<file path="src/rtl/clk_step_ctrl.sv">
// Single-domain clock-enable scheduler: issues a one-cycle pipe_en pulse every
// 2^sel_q cycles and sequences the core through halt, free-run and single-step.
module clk_step_ctrl #(
  parameter int unsigned CNT_W   = 32,
  parameter int unsigned DEF_SEL = 24,
  parameter int unsigned SCNT_W  = 16
) (
  input  logic              clk,
  input  logic              rst,
  input  logic [1:0]        mode,
  input  logic [4:0]        div_sel,
  input  logic              cfg_load,
  input  logic              step_btn,
  input  logic              core_halt,
  output logic              pipe_en,
  output logic              led,
  output logic [1:0]        state,
  output logic [SCNT_W-1:0] pulse_cnt
);

  typedef enum logic [1:0] {
    ST_HALT      = 2'b00,
    ST_RUN       = 2'b01,
    ST_ARMED     = 2'b10,
    ST_CORE_HALT = 2'b11
  } state_t;

  typedef enum logic [1:0] {
    M_HALT     = 2'b00,
    M_RUN      = 2'b01,
    M_STEP     = 2'b10,
    M_ALT_HALT = 2'b11
  } mode_t;

  state_t           state_q, state_d;
  logic [4:0]       sel_q;
  logic [CNT_W-1:0] cnt;
  logic [CNT_W-1:0] period_m1;
  logic             step_q;
  logic             step_edge;
  logic             tick;
  logic             fire;
  logic             halt_mode;

  assign period_m1 = (CNT_W'(1) << sel_q) - CNT_W'(1);
  assign tick      = (cnt == period_m1);
  assign step_edge = step_btn & ~step_q;
  assign halt_mode = (mode == M_HALT) || (mode == M_ALT_HALT);

  // Priority order inside each state matters: core_halt beats mode, mode beats tick.
  always_comb begin
    state_d = state_q;
    fire    = 1'b0;
    case (state_q)
      ST_HALT: begin
        if (mode == M_RUN)
          state_d = ST_RUN;
        else if ((mode == M_STEP) && step_edge)
          state_d = ST_ARMED;
      end
      ST_RUN: begin
        if (core_halt)
          state_d = ST_CORE_HALT;
        else if (mode != M_RUN)
          state_d = ST_HALT;
        else if (tick)
          fire = 1'b1;
      end
      ST_ARMED: begin
        if (core_halt)
          state_d = ST_CORE_HALT;
        else if (halt_mode)
          state_d = ST_HALT;
        else if (mode == M_RUN)
          state_d = ST_RUN;
        else if (tick) begin
          fire    = 1'b1;
          state_d = ST_HALT;
        end
      end
      ST_CORE_HALT: begin
        if (halt_mode)
          state_d = ST_HALT;
      end
      default: state_d = ST_HALT;
    endcase
  end

  always_ff @(posedge clk) begin
    if (rst) begin
      state_q   <= ST_HALT;
      sel_q     <= 5'(DEF_SEL);
      cnt       <= '0;
      step_q    <= 1'b0;
      pipe_en   <= 1'b0;
      led       <= 1'b0;
      pulse_cnt <= '0;
    end else begin
      state_q <= state_d;
      step_q  <= step_btn;
      pipe_en <= fire;
      if (cfg_load)
        sel_q <= div_sel;
      if (cfg_load || (state_d != state_q) || tick)
        cnt <= '0;
      else if ((state_q == ST_RUN) || (state_q == ST_ARMED))
        cnt <= cnt + CNT_W'(1);
      if (fire) begin
        led       <= ~led;
        pulse_cnt <= pulse_cnt + SCNT_W'(1);
      end
    end
  end

  assign state = state_q;

endmodule

</file>
<file path="config.mk">
export PLATFORM = asap7
export DESIGN_NAME = clk_step_ctrl
export DESIGN_NICKNAME = d
export VERILOG_FILES = /design/src/rtl/clk_step_ctrl.sv
export SDC_FILE = /design/constraint.sdc
export NUM_CORES = 1
export LEC_CHECK = 0
export ABC_AREA = 1
export BUFFER_PORTS_ARGS = -buffer_cell BUFx2_ASAP7_75t_R
export CORE_AREA = 2.5 2.5 17.8 11.9
export CORNER = TC
export CTS_CLUSTER_SIZE = 16
export DETAILED_ROUTE_END_ITERATION = 7
export DIE_AREA = 0 0 20.3 14.4
export HOLD_SLACK_MARGIN = 6.0
export PLACE_DENSITY = 0.74
export SETUP_SLACK_MARGIN = 20.0
export SYNTH_ARGS = -nofsm -noshare
export SYNTH_HDL_FRONTEND = slang
export SYNTH_SLANG_ARGS = --single-unit
</file>
<file path="constraint.sdc">
# times in ps, capacitances in fF
create_clock -name clk -period 810 [get_ports clk]
set_input_delay 40.5 -clock clk [delete_from_list [all_inputs] [get_ports clk]]
set_output_delay 40.5 -clock clk [all_outputs]
set_load 3 [all_outputs]
</file>
<file path="asap7_excerpts/config.mk">
# From asap7/config.mk (excerpt)
# A value set with ?= is a default, which the design's own settings replace.
export DONT_USE_CELLS          = *x1p*_ASAP7* *xp*_ASAP7*
export DONT_USE_CELLS          += SDF* ICG*
export IO_PLACER_H             ?= M4
export IO_PLACER_V             ?= M5
export MIN_ROUTING_LAYER       ?= M2
export MIN_CLK_ROUTING_LAYER   ?= M4
export MAX_ROUTING_LAYER       ?= M7
</file>
<file path="asap7_excerpts/tech.lef">
# From asap7/lef/asap7_tech_1x_201209.lef (excerpt)
LAYER M2
  TYPE ROUTING ;
  DIRECTION HORIZONTAL ;
  WIDTH 0.018 ;
  PITCH 0.045 0.036 ;
END M2
LAYER M3
  TYPE ROUTING ;
  DIRECTION VERTICAL ;
  PITCH 0.036 ;
  WIDTH 0.018 ;
END M3
LAYER M4
  TYPE ROUTING ;
  DIRECTION HORIZONTAL ;
  PITCH 0.048 ;
  WIDTH 0.024 ;
END M4
LAYER M5
  TYPE ROUTING ;
  DIRECTION VERTICAL ;
  PITCH 0.048 ;
  WIDTH 0.024 ;
END M5
LAYER M6
  TYPE ROUTING ;
  DIRECTION HORIZONTAL ;
  PITCH 0.064 ;
  WIDTH 0.032 ;
END M6
LAYER M7
  TYPE ROUTING ;
  DIRECTION VERTICAL ;
  PITCH 0.064 ;
  WIDTH 0.032 ;
  TYPE ROUTING ;
  DIRECTION VERTICAL ;
END M7
# From asap7/lef/asap7sc7p5t_28_R_1x_220121a.lef (excerpt)
SITE asap7sc7p5t
  CLASS CORE ;
  SIZE 0.054 BY 0.270 ;
END asap7sc7p5t
</file>
<file path="asap7_excerpts/setRC.tcl">
# From asap7/setRC.tcl (excerpt)
# Resistance in kohm and capacitance in fF, per um of wire. Final timing uses extracted values instead.
set_layer_rc -layer M2 -resistance 4.62311E-02 -capacitance 1.84542E-01
set_layer_rc -layer M3 -resistance 3.63251E-02 -capacitance 1.53955E-01
set_layer_rc -layer M4 -resistance 2.03083E-02 -capacitance 1.89434E-01
set_layer_rc -layer M5 -resistance 1.93005E-02 -capacitance 1.71593E-01
set_layer_rc -layer M6 -resistance 1.18619E-02 -capacitance 1.76146E-01
set_layer_rc -layer M7 -resistance 1.25311E-02 -capacitance 1.47030E-01
set_wire_rc -signal -resistance 3.23151E-02 -capacitance 1.73323E-01
set_wire_rc -clock -resistance 5.13971E-02 -capacitance 1.44549E-01
</file>
<file path="asap7_excerpts/cells.lib">
/* Parts of the Liberty data used for synthesis and timing (excerpt, values as in the source).
   Cells: for some kinds of gate, the type with the most instances after synthesis (run 1). It also
   covers part of the worst setup path after synthesis (run 1). Some of that path's arcs have their
   delay table, with only the index points near the path's slews and loads. Where several tables fit
   an arc's edges, the slowest sets its delay; tables that set no delay on this path are left out.
   Further tables are examples, with their first few index points only. All files have the units and
   conditions of the first. Everything else is left out. */
/* asap7/lib/NLDM/asap7sc7p5t_INVBUF_RVT_TT_nldm_220122.lib.gz */
library (asap7sc7p5t_INVBUF_RVT_TT_nldm_211120) {
  delay_model : table_lookup;
  capacitive_load_unit (1,ff);
  leakage_power_unit : "1pW";
  time_unit : "1ps";
  voltage_unit : "1V";
  nom_temperature : 25;
  nom_voltage : 0.7;
  operating_conditions (PVT_0P7V_25C) {
    process : 1;
    temperature : 25;
    voltage : 0.7;
  }
  lu_table_template (delay_template_7x7_x1) {
    variable_1 : input_net_transition;
    variable_2 : total_output_net_capacitance;
  }
  cell (BUFx12f_ASAP7_75t_R) {
    area : 0.26244;
    pin (Y) {
      direction : output;
      function : "A";
      max_capacitance : 368.64;
      timing () {
        related_pin : "A";
        timing_sense : positive_unate;
        timing_type : combinational;
        cell_fall (delay_template_7x7_x1) {
          index_1 ("10, 20, 40, 80");
          index_2 ("5.76, 11.52, 23.04");
          values ( \
            "18.1214, 20.4883, 24.4453", \
            "21.6225, 23.9807, 27.9103", \
            "27.5888, 30.0249, 34.0631", \
            "35.7581, 38.3931, 42.6129" \
          );
        }
      }
    }
    pin (A) {
      direction : input;
      capacitance : 2.34288;
    }
  }
  cell (INVx1_ASAP7_75t_R) {
    area : 0.04374;
    leakage_power () {
      value : 51.1588;
    }
    pin (Y) {
      direction : output;
      function : "!A";
      max_capacitance : 46.08;
    }
    pin (A) {
      direction : input;
      capacitance : 0.619928;
    }
  }
  cell (INVx2_ASAP7_75t_R) {
    area : 0.05832;
    pin (Y) {
      direction : output;
      function : "!A";
      max_capacitance : 92.16;
      timing () {
        related_pin : "A";
        timing_sense : negative_unate;
        timing_type : combinational;
        cell_rise (delay_template_7x7_x1) {
          index_1 ("20, 40");
          index_2 ("1.44, 2.88");
          values ( \
            "11.0707, 14.8192", \
            "14.8689, 20.0835" \
          );
        }
      }
    }
    pin (A) {
      direction : input;
      capacitance : 1.19281;
    }
  }
}
/* asap7/lib/NLDM/asap7sc7p5t_OA_RVT_TT_nldm_211120.lib.gz */
library (asap7sc7p5t_OA_RVT_TT_nldm_211120) {
  lu_table_template (delay_template_7x7_x1) {
    variable_1 : input_net_transition;
    variable_2 : total_output_net_capacitance;
  }
  cell (OAI21x1_ASAP7_75t_R) {
    area : 0.11664;
    pin (Y) {
      direction : output;
      function : "(!A1 * !A2) + (!B)";
      max_capacitance : 46.08;
      timing () {
        related_pin : "B";
        timing_sense : negative_unate;
        timing_type : combinational;
        when : "(!A1 * A2)";
        cell_fall (delay_template_7x7_x1) {
          index_1 ("5, 10, 20, 40");
          index_2 ("2.88, 5.76, 11.52, 23.04");
          values ( \
            "14.5718, 22.8155, 39.2879, 71.8663", \
            "16.1018, 24.424, 40.7615, 73.4679", \
            "19.373, 27.5656, 44.0847, 76.5652", \
            "25.0625, 34.3845, 50.7779, 83.1818" \
          );
        }
      }
    }
    pin (A1) {
      direction : input;
      capacitance : 1.1124;
    }
    pin (A2) {
      direction : input;
      capacitance : 0.952497;
    }
    pin (B) {
      direction : input;
      capacitance : 1.25069;
    }
  }
}
/* asap7/lib/NLDM/asap7sc7p5t_SEQ_RVT_TT_nldm_220123.lib */
library (asap7sc7p5t_SEQ_RVT_TT_nldm_220123) {
  lu_table_template (delay_template_7x7) {
    variable_1 : input_net_transition;
    variable_2 : total_output_net_capacitance;
  }
  power_lut_template (passive_power_template_7x1) {
    variable_1 : input_transition_time;
  }
  cell (DFFHQNx1_ASAP7_75t_R) {
    area : 0.2916;
    leakage_power () {
      value : 229.737;
    }
    pin (QN) {
      direction : output;
      function : "IQN";
      max_capacitance : 46.08;
      timing () {
        related_pin : "CLK";
        timing_sense : non_unate;
        timing_type : rising_edge;
        cell_fall (delay_template_7x7) {
          index_1 ("5, 10");
          index_2 ("1.44, 2.88");
          values ( \
            "50.6291, 58.9449", \
            "52.3665, 60.6831" \
          );
        }
      }
    }
    pin (CLK) {
      direction : input;
      capacitance : 0.474736;
      internal_power () {
        when : "(!D * !QN)";
        fall_power (passive_power_template_7x1) {
          index_1 ("5, 10, 20");
          values ( \
            "0.573837, 0.570405, 0.564506" \
          );
        }
      }
    }
    pin (D) {
      direction : input;
      capacitance : 0.558822;
    }
    ff (IQN,IQNN) {
      clocked_on : "CLK";
      next_state : "!D";
    }
  }
}
/* asap7/lib/NLDM/asap7sc7p5t_SIMPLE_RVT_TT_nldm_211120.lib.gz */
library (asap7sc7p5t_SIMPLE_RVT_TT_nldm_211120) {
  lu_table_template (delay_template_7x7_x1) {
    variable_1 : input_net_transition;
    variable_2 : total_output_net_capacitance;
  }
  cell (NAND2x1_ASAP7_75t_R) {
    area : 0.08748;
    leakage_power () {
      value : 91.2355;
    }
    pin (Y) {
      direction : output;
      function : "(!A) + (!B)";
      max_capacitance : 46.08;
    }
    pin (A) {
      direction : input;
      capacitance : 0.990183;
    }
    pin (B) {
      direction : input;
      capacitance : 0.990331;
    }
  }
  cell (NAND3x2_ASAP7_75t_R) {
    area : 0.2916;
    pin (Y) {
      direction : output;
      function : "(!A) + (!B) + (!C)";
      max_capacitance : 92.16;
      timing () {
        related_pin : "A";
        timing_sense : negative_unate;
        timing_type : combinational;
        cell_fall (delay_template_7x7_x1) {
          index_1 ("40, 80");
          index_2 ("5.76, 11.52, 23.04");
          values ( \
            "23.1942, 32.6091, 48.7852", \
            "29.3713, 41.9062, 61.3788" \
          );
        }
      }
    }
    pin (A) {
      direction : input;
      capacitance : 2.64384;
    }
    pin (B) {
      direction : input;
      capacitance : 2.58437;
    }
    pin (C) {
      direction : input;
      capacitance : 2.38467;
    }
  }
  cell (NOR2x1_ASAP7_75t_R) {
    area : 0.08748;
    leakage_power () {
      value : 82.0628;
    }
    pin (Y) {
      direction : output;
      function : "(!A * !B)";
      max_capacitance : 46.08;
    }
    pin (A) {
      direction : input;
      capacitance : 1.00136;
    }
    pin (B) {
      direction : input;
      capacitance : 1.01718;
    }
  }
  cell (NOR3x2_ASAP7_75t_R) {
    area : 0.2916;
    pin (Y) {
      direction : output;
      function : "(!A * !B * !C)";
      max_capacitance : 92.16;
      timing () {
        related_pin : "A";
        timing_sense : negative_unate;
        timing_type : combinational;
        cell_fall (delay_template_7x7_x1) {
          index_1 ("10, 20");
          index_2 ("1.44, 2.88");
          values ( \
            "10.4638, 13.0369", \
            "13.3679, 16.4312" \
          );
        }
      }
    }
    pin (A) {
      direction : input;
      capacitance : 2.66285;
    }
    pin (B) {
      direction : input;
      capacitance : 2.60414;
    }
    pin (C) {
      direction : input;
      capacitance : 2.40228;
    }
  }
  cell (OR3x1_ASAP7_75t_R) {
    area : 0.08748;
    pin (Y) {
      direction : output;
      function : "(A) + (B) + (C)";
      max_capacitance : 46.08;
      timing () {
        related_pin : "B";
        timing_sense : positive_unate;
        timing_type : combinational;
        cell_fall (delay_template_7x7_x1) {
          index_1 ("10, 20, 40, 80");
          index_2 ("0.72, 1.44");
          values ( \
            "28.5706, 32.1562", \
            "30.9661, 34.5532", \
            "35.4464, 39.0772", \
            "42.1911, 46.0072" \
          );
        }
      }
    }
    pin (A) {
      direction : input;
      capacitance : 0.591509;
    }
    pin (B) {
      direction : input;
      capacitance : 0.553062;
    }
    pin (C) {
      direction : input;
      capacitance : 0.553348;
    }
  }
  cell (XOR2x2_ASAP7_75t_R) {
    area : 0.16038;
    leakage_power () {
      value : 239.295;
    }
    pin (Y) {
      direction : output;
      function : "(A * !B) + (!A * B)";
      max_capacitance : 92.16;
    }
    pin (A) {
      direction : input;
      capacitance : 0.920837;
    }
    pin (B) {
      direction : input;
      capacitance : 0.972031;
    }
  }
}
</file>
### After elaboration in Yosys (flattened, before gate mapping)

Index checks and enable logic that the tools add are counted.
Widths: inputs -> output; s select.

| word-level totals | value |
|---|---|
| memory bits (writable) | 0 |
| input bits | 12 |
| memories | 0 |
| memory bits (read-only) | 0 |
| output and inout bits | 20 |
| word-level logic and storage cells | 48 |
| register bits | 58 |
| bits in latches | 0 |

| operators by class | value |
|---|---|
| $mul | 0 |
| bitwise operators | 3 |
| add/subtract/negate cells | 3 |
| shifts and indexed selects | 1 |
| reductions and logical operators | 8 |
| equality and inequality tests | 9 |
| divide/modulo/power cells | 0 |
| order comparisons | 0 |
| muxes and demuxes | 17 |

Operator list:

| cell | number |
|---|---|
| $add 32x1->32 const B | 1 |
| $eq 32x32->1 | 1 |
| $shl 1x5->32 const A | 1 |
| $sub 32x2->32 const B | 1 |
| $mux 2 | 9 |
| $add 16x1->16 const B | 1 |
| $eq 2x2->1 const B | 4 |
| $pmux 2 s4 | 1 |
| $mux 1 | 6 |
| $eq 2x1->1 const B | 2 |
| $logic_not 2->1 | 2 |
| $logic_or 1x1->1 | 4 |
| $ne 2x1->1 const B | 1 |
| $ne 2x2->1 | 1 |
| $not 1->1 | 2 |
| $pmux 1 s2 | 1 |
| $reduce_or 2->1 | 1 |
| $and 1x1->1 | 1 |
| $logic_and 1x1->1 | 1 |

### Logic depth before layout (Yosys ltp)

Gate-level depths: netlist (run 1).

| depth | value |
|---|---|
| word-level depth | 12 |
| depth in mapped cells | 19 |
| gate-level depth less buffers | 17 |

### Worst setup path after synthesis (run 1)

OpenSTA, ideal clock, no wires.

| timing | value |
|---|---|
| path kind | flip-flop to flip-flop |
| from | register sel_q[1] |
| to | register cnt[10] |
| buffers on the path | 2 |
| library setup time | 20.2 ps |
| required time | 789.8 ps |
| period minus slack after synthesis | 441.6 ps |
| data arrival time | 421.4 ps |
| setup slack | 368.4 ps |
| stages on the path, launching flop included | 16 |
| cell sequence | DFFHQNx1 -> BUFx12f -> NAND2x2 -> OAI21x1 -> OAI21x1 -> NAND3x2 -> NOR2x2 -> AND2x2 -> NOR3x2 -> INVx2 -> NOR3x2 -> OR3x1 -> AOI21x1 -> OAI21x1 -> BUFx12f -> NOR2x2 |

| on the way | value |
|---|---|
| word-level cells in the longest chain between the ends | 12 |

Ends and longest elaborated chain:

| item | line | source |
|---|---|---|
| from (decl) | 36 | `logic [4:0] sel_q;` |
| from (signal assigned) | 92 | `sel_q <= 5'(DEF_SEL);` |
| from (signal assigned) | 103 | `sel_q <= div_sel;` |
| $shl 1x5->32 * | 45 | `assign period_m1 = (CNT_W'(1) << sel_q) - CNT_W'(1);` |
| $sub 32x2->32 * | 45 |  |
| $eq 32x32->1 * | 46 | `assign tick = (cnt == period_m1);` |
| $mux 2 | 76 | `else if (tick) begin` |
| $mux 2 | 74 | `else if (mode == M_RUN)` |
| $mux 2 | 72 | `else if (halt_mode)` |
| $mux 2 | 70 | `if (core_halt)` |
| $pmux 2 s4 | 54 | `case (state_q)` |
| $ne 2x2->1 | 104 | `if (cfg_load \|\| (state_d != state_q) \|\| tick)` |
| $logic_or 1x1->1 | 104 |  |
| $logic_or 1x1->1 * | 104 |  |
| $reduce_or 2->1 (no line) * | - |  |
| to (signal assigned) | 107 | `cnt <= cnt + CNT_W'(1);` |
| to (decl) | 37 | `logic [CNT_W-1:0] cnt;` |

Every way passes the cells marked *; elsewhere a longest branch is shown, timed or not.
A chain may end at the register's enable or synchronous reset.

### Worst setup path after layout (run 1)

| timing | value |
|---|---|
| from | register sel_q[4] |
| to | register cnt[24] |

Same word-level chain as after synthesis.

### Cells and area after synthesis (run 1), for the excerpt's cell types

Cells by type:

| cell | number | total area (um2) |
|---|---|---|
| NAND2x1 | 88 | 7.698 |
| INVx1 | 84 | 3.674 |
| NOR2x1 | 68 | 5.949 |
| DFFHQNx1 | 58 | 16.913 |
| XOR2x2 | 56 | 8.981 |
| OAI21x1 | 33 | 3.849 |
| BUFx12f | 8 | 2.100 |
| INVx2 | 8 | 0.467 |
| OR3x1 | 7 | 0.612 |
| NAND3x2 | 2 | 0.583 |
| NOR3x2 | 2 | 0.583 |
| other types (29) | 218 | 25.471 |
| total | 632 | 76.880 |

### Slew, load and delay along the worst setup path after synthesis (run 1)

OpenSTA, ideal clock, no wires.

| start of the path | value |
|---|---|
| path kind | flip-flop to flip-flop |
| clock arrival at the launching flip-flop | 0.0 ps |

Arcs:

| cell | arc | edge in and out | slew at the input (ps) | fanout | load capacitance (fF) | arc delay (ps) |
|---|---|---|---|---|---|---|
| DFFHQNx1 | CLK to QN | rise to fall | 0.0 | 1 | 2.34 | 54.1 |
| BUFx12f | A to Y | fall to fall | 31.2 | 9 | 11.40 | 27.3 |
| NAND2x2 | B to Y | fall to rise | 12.8 | 9 | 9.27 | 27.3 |
| OAI21x1 | A2 to Y | rise to fall | 47.5 | 2 | 1.48 | 18.0 |
| OAI21x1 | A2 to Y | fall to rise | 20.4 | 5 | 6.44 | 36.8 |
| NAND3x2 | A to Y | rise to fall | 62.5 | 5 | 7.82 | 30.7 |
| NOR2x2 | B to Y | fall to rise | 40.5 | 3 | 2.38 | 18.9 |
| AND2x2 | B to Y | rise to rise | 23.3 | 1 | 2.66 | 28.0 |
| NOR3x2 | A to Y | rise to fall | 17.7 | 2 | 2.40 | 14.7 |
| INVx2 | A to Y | fall to rise | 21.4 | 1 | 2.50 | 14.2 |
| NOR3x2 | B to Y | rise to fall | 16.2 | 4 | 3.09 | 17.3 |
| OR3x1 | B to Y | fall to fall | 25.4 | 1 | 1.13 | 34.2 |
| AOI21x1 | B to Y | fall to rise | 14.9 | 1 | 1.25 | 15.5 |
| OAI21x1 | B to Y | rise to fall | 19.3 | 5 | 9.05 | 36.8 |
| BUFx12f | A to Y | fall to fall | 60.7 | 10 | 20.44 | 37.6 |
| NOR2x2 | B to Y | fall to rise | 19.4 | 1 | 0.56 | 10.1 |

| at the end point | value |
|---|---|
| data arrival time | 421.4 ps |
| required time | 789.8 ps |
| setup slack | 368.4 ps |

==> results of run 1 <==
==> synth_stat cells, types with 2 or more instances <==
cell,count
BUFx12f,8
XNOR2x2,2
INVx1,84
AND2x2,20
OR3x1,7
AOI21x1,24
AND3x1,30
NOR2x1,68
BUFx3,2
NAND2x2,5
XOR2x2,56
NAND2x1,88
BUFx2,11
AO21x1,16
NOR3x2,2
AND4x2,2
DFFHQNx1,58
NOR2x2,37
BUFx6f,2
NOR3x1,9
NAND3x1,12
NAND3x2,2
INVx2,8
OAI21x1,33
AND4x1,8
XOR2x1,2
OA21x2,15
OR2x2,2
AND5x1,8
==> flip-flops by register name (all words and copies together), names as in the netlist <==
register / flops
state: 2
sel_q: 5
pipe_en: 1
led: 1
cnt: 32
pulse_cnt: 16
step_q: 1
==> metrics by stage <==
step	utilization	worst slack (ps)	instance area (µm²)	power (mW)	hold WS, ps
after floorplan	-	368.4	76.88	0.1326	47.56
after global placement	0.5560	209.0	77.73	0.1322	59.70
after detailed placement	0.5560	198.6	77.73	0.1326	62.12
after CTS	0.5778	192.0	80.77	0.2164	12.52
after global routing	0.5778	151.2	80.77	0.2210	10.92
final	0.5778	166.2	80.77	0.2159	13.51
==> cells by family after synthesis <==
| logic type | count (synthesis) | share of synthesized area |
|---|---|---|
| and+or+nand+nor | 301 | 0.4104 |
| buffers and inverters | 118 | 0.1045 |
| AOI/OAI and AO/OA | 95 | 0.1396 |
| xor gates and xnor gates | 60 | 0.1255 |
| DFF | 58 | 0.2200 |
==> cell type report <==
cell class | count | area (µm²)
flip-flops and latches | 58 | 16.91
multi-input cells | 456 | 51.93
inverters | 94 | 4.549
fillers | 693 | 59.02
well taps | 68 | 1.983
clock inverters | 5 | 0.6707
clock buffers | 11 | 1.793
repair buffers | 40 | 2.931
==> per-layer routing <==
layer  wire (µm)  share of wire  GRT usage
M2           675           0.44     0.1657
M3           612           0.40     0.1006
M4           197           0.13    0.02802
M5            38          0.025    0.01254
M6             0              0          0
M7             0              0          0
==> repair_timing <==
action	CTS	global route
hold buffers	8	0
endpoints found under the setup margin	0	0
setup buffers	0	0
endpoints found under the hold margin	6	0
resized for setup	0	0
==> power by group through the flow <==
stage	Sequential (mW)	Combinational [mW]	Clock, mW
after floorplan	0.0893	0.0433	0
after global placement	0.0925	0.0397	0
after detailed placement	0.0925	0.0400	0
after CTS	0.0889	0.0409	0.0866
after global routing	0.0890	0.0426	0.0894
final	0.0890	0.0411	0.0859
==> final timing paths <==
kind                 from      endpoint  cells after the start
max reg2reg      sel_q[4]       cnt[24]                     16
min              step_btn        step_q                      3
min reg2reg  pulse_cnt[2]  pulse_cnt[2]                      1
max              sel_q[4]       cnt[24]                     16
==> critical path, stage by stage, from the launching register on <==
cell and delay (ps):
DFFHQNx1 148, NOR2x2 75, NAND2x1 30, OAI21x1 14
NAND2x1 34, INVx1 18, OAI21x1 17, NOR2x1 13
NAND2x1 15, NOR3x1 16, NAND3x1 25, AOI21x1 15
OAI21x1 16, AOI21x1 16, OAI21x1 14, BUFx3 84
NOR2x2 29
==> summary.md, run 1 <==
| Metric | Value |
|---|---|
| First-pass GRT wire length | `2.372 mm` |
| Clock Power Share | `0.398` |
| Clk Latency, worst-skew pair | `64 ps` |
| Final Hold Vio Count | `0` |
| Commonest non-fill, non-tap cell in the layout | `NAND2x1` |
| Root Buffer | `BUFx4` |
| Gr ovfl total | `0` |
| Initial DRC count | `113` |
| # IOs | `32` |
| Main flop type after synthesis | `DFFHQNx1` |
| Flops & latches, synth | `58` |
| Setup TNS Final | `0 ps` |
| RSZ-0062 raised after global routing | `false` |
| Residual DRC count | `0` |
| Non-filler cells, final | `732` |
| # port buffers | `31` |
| Synth top area cells | `DFFHQNx1, XOR2x2, NAND2x1, NOR2x1, NOR2x2` |
| Lkg Pwr | `71.45 nW` |
| Final ANT Viol Nets | `0` |
| Setup crit start kind | `register` |
| DRT Pass-1 Iters | `2` |
| Via count | `5,133` |
| Actual slew at the worst max-slew pin | `274.1 ps` |
| Final Max Tran Viols | `0` |
| VDD IR-drop max | `roughly 1.0 mV` |
| Setup CP Type | `register to register` |
| Post-synth top area share | `0.2200` |
| Switching Power | `0.06742 mW` |
| Clk_skew | `4.313 ps` |
| Routed len/inst | `2.082 µm` |
| Post-DP HPWL | `1.257 mm` |
| Warnings from Yosys | `1` |
| Synth cell types | `40` |
| Ant. Diodes | `0` |
| WP data required | `866 ps` |
| Cell taking the most area after synthesis | `DFFHQNx1` |
| Synthesized area | `76.88 µm²` |
| Post-synthesis sequential area ratio | `0.2200` |
| Slew HR | `0.1436` |
| Period utilization | `0.7948` |
| Critical path endpoint category | `register` |
| Power density cells | `2673 nW/µm²` |
| Comb power frac | `0.190` |
| Core Region | `around 140 µm²` |
| Gr usage total | `0.06264` |
| Layout cell share with drive strength beyond 1 | `0.3178` |
| Die span in y | `between 10 and 15 µm` |
| CTS tree | `done` |
| Synthesized instance count | `632` |
| CTS Buf Count | `9` |
| Clock Sinks | `58` |
| FMAX | `approximately 1600 MHz` |
| Vias/cell | `~7.0` |
| Initial cell density of the core | `0.5500` |
| Syn Nets | `644` |
| Die X | `20.30 µm` |
| Die area | `roughly 300 µm²` |
| Crit Path Max Fanout | `32` |
| Reg2Reg Setup Slack | `166 ps` |
| Post-Place Cells | `708` |
| Final wirelength | `1.524 mm` |
| Htree depth | `3` |
| Commonest cells after routing, fill and taps aside | `NAND2x1, INVx1, NOR2x1` |
| Worst Hold Class | `input pin to register` |
| Largest net degree at the start of global routing | `33` |
| CTS clk-pin slew, worst paths | `between 20 and 25 ps` |
| Internal | `between 0.1 and 0.15 mW` |
| Post-layout nets | `between 600 and 700` |
| Async S/R FF share, synth | `0` |
| Final setup violating endpoints | `0` |
| Sequential power share | `0.412` |
| Max_cap viols | `0` |
| Status | `finished, final reports clean` |
| Sw frac | `0.3122` |
| Syn_area_per_cell | `0.1216 µm²` |
| Crit path DAT | `700 ps` |
| Site row count | `34` |
| Area delta synth->final | `5.064%` |
| CTS Buffer Depth | `2` |
| Vias in the first global route | `4,533` |
| Final critical-path required period | `643.8 ps` |
| RD Place Congestion | `0.5846` |
(Power assumes the default switching activity.)
==> inputs of run 2 (changes only) <==
- PLACE_DENSITY: 0.74 -> 0.77
- clock period: 810 -> 530 ps (I/O delays scaled with it)
==> run 2 against run 1 <==
  * First-iteration DRC count is 1.8% lower
  * Worst hold slack worse by 1.0 ps
  * Fmax is 31% higher
  * Sequential share of layout area is 0.22 points lower
  * Cell count is 2.5% higher
  * Worst setup slack worse by 130 ps
  * Design area is 1.0% higher
  * Utilization is 0.60 points higher
  * Sequential power is 48% higher
  * Clock power is 18% higher
  * Non-clock buffer count is 18 higher
==> summary.md, run 2 (same netlist as run 1, synthesis figures left out) <==
| Metric | Value |
|---|---|
| Setup TNS Final | `0 ps` |
| Die span in y | `14.40 µm` |
| Root Buffer | `BUFx4` |
| Clk_skew | `3.671 ps` |
| RSZ-0062 raised after global routing | `false` |
| Hold wc startpoint | `core_halt` |
| Layout cell share with drive strength beyond 1 | `0.3358` |
| Setup ws final | `39.87 ps` |
| CP Launch Point | `sel_q[3]` |
| DRT Pass-1 Iters | `6` |
| Max_cap viols | `0` |
| Status | `finished, final reports clean` |
| Reg2Reg Setup Slack | `40 ps` |
| # IOs | `32` |
| Initial DRC count | `111` |
| PostCTS Resize Cnt | `0` |
| Clock Sinks | `58` |
| WP data required | `580 ps` |
| Post-layout nets | `689` |
| Final Max Tran Viols | `0` |
| Setup crit start kind | `register` |
| Largest register FFs | `32` |
| FMAX | `2040 MHz` |
| Setup CP Type | `register to register` |
| Crit path DAT | `540 ps` |
| Die X | `a little over 20 µm` |
| Largest net degree at the start of global routing | `22` |
| CTS Buffer Depth | `2` |
| Critical path endpoint category | `register` |
| Routed len/inst | `2.121 µm` |
| Top reg by flops | `cnt` |
| Final ANT Viol Nets | `0` |
| First-pass GRT wire length | `2.490 mm` |
| Residual DRC count | `0` |
| Power density cells | `approximately 3700 nW/µm²` |
| Worst Setup EP | `cnt[17]` |
| Commonest non-fill, non-tap cell in the layout | `NAND2x1` |
| Final Hold Vio Count | `0` |
| Core Util, Final | `0.5839` |
| Sequence of cells on the critical path | `BUFx3 -> INVx2 -> NAND2x2 -> OAI21x1 -> NAND3x2 -> NOR2x2 -> NOR2x1 -> NOR3x2 -> INVx2 -> NOR3x2 -> OR3x1 -> AOI21x1 -> OAI21x1 -> BUFx6f -> NOR2x2` |
| Site row count | `34` |
| Slew HR | `0.6429` |
| Actual slew at the worst max-slew pin | `between 100 and 150 ps` |
| Htree depth | `3` |
| R2r worst-path depth | `15` |
| RD Place Congestion | `0.5959` |
| # port buffers | `31` |
| Gr usage total | `0.06510` |
| Post-DP HPWL | `1.304 mm` |
| Final critical-path required period | `between 400 and 500 ps` |
| Vias in the first global route | `4,943` |
| Commonest cells after routing, fill and taps aside | `NAND2x1, INVx1, NOR2x1` |
| VDD IR-drop max | `1.540 mV` |
| Delay of the slowest cell on the worst path | `52 ps` |
| CTS tree | `done` |
| Slowest cell on crit path | `DFFHQNx1` |
| R2r startpoint | `sel_q[3]` |
| CTS Buf Count | `9` |
| Reg2Reg Capture Point | `cnt[17]` |
| Final Total Pwr | `0.3040 mW` |
| Pre-CTS setup slack | `40.47 ps` |
| Die area | `292.3 µm²` |
| Period utilization | `0.9248` |
| Lkg Pwr | `72.56 nW` |
| WL M3 | `678 µm` |
| M2 wire length | `about 670 µm` |
| CTS clk-pin slew, worst paths | `22 ps` |
| Final wirelength | `1.591 mm` |
| Via count | `5,354` |
| Crit Path Max Fanout | `21` |
| Gr ovfl total | `0` |
| Initial cell density of the core | `0.5500` |
| Worst Hold Class | `input pin to register` |
| Hold_ws | `12.48 ps` |
| Ant. Diodes | `0` |
| Largest regs | `cnt: 32 flops, pulse_cnt: 16 flops, sel_q: 5 flops` |
| Area delta synth->final | `6.164%` |
| M4 routed WL | `209 µm` |
| Final setup violating endpoints | `0` |
| Core Region | `139.8 µm²` |
| Vias/cell | `7.139` |
| Clk Latency, worst-skew pair | `roughly 63 ps` |
[run 2: critical path, delay by kind of cell (launching register included)]
family | cells | cell delay (ps)
and+or+nand+nor | 8 | 209
buffers and inverters | 4 | 120
DFF | 1 | 52
AOI/OAI and AO/OA | 3 | 73
[run 2: metrics by stage]
step                      area (µm²)  cells
after floorplan                76.88    632
after global placement         78.28    713
after detailed placement       78.28    713
after CTS                      81.12    745
after global routing           81.62    750
final                          81.62    750
[run 2: repair_timing]
| item | in CTS | in global routing |
|---|---|---|
| setup buffers | 0 | 5 |
| hold buffers | 16 | 0 |
| setup endpoints to repair | 0 | 1 |
| hold endpoints to repair | 7 | 0 |
[run 2: report_power, final]
part,internal [mW],switching [mW]
clock,0.0496,0.0516
combinational,0.0267,0.0436
sequential,0.130,0.00215
[run 2: area by class of cell]
cell class | count | area, µm²
Clock buffer | 13 | 1.429
Clock inverter | 3 | 0.2479
Fill cell | 674 | 58.17
Inverter | 94 | 4.549
Multi-Input combinational cell | 456 | 51.93
Sequential cell | 58 | 16.91
Tap cell | 68 | 1.983
Timing Repair Buffer | 58 | 4.564
[run 2: worst min-delay path by stage]
stage,to,slack [ps],cells after the start
6_report,state[1],12,5
5_1_grt,state[1],12,5
4_1_cts,pulse_cnt[10],11,2
3_5_place_dp,step_q,52,2
3_3_place_gp,sel_q[4],52,3
2_1_floorplan,step_q,34,1
[run 2: layer usage]
layer	share of wire	GRT usage	vias to the layer above
M7	0	0	-
M6	0	0	0
M5	0.022	0.01432	2
M4	0.13	0.02710	53
M3	0.43	0.1131	349
M2	0.42	0.1629	2875
M1	-	-	2075
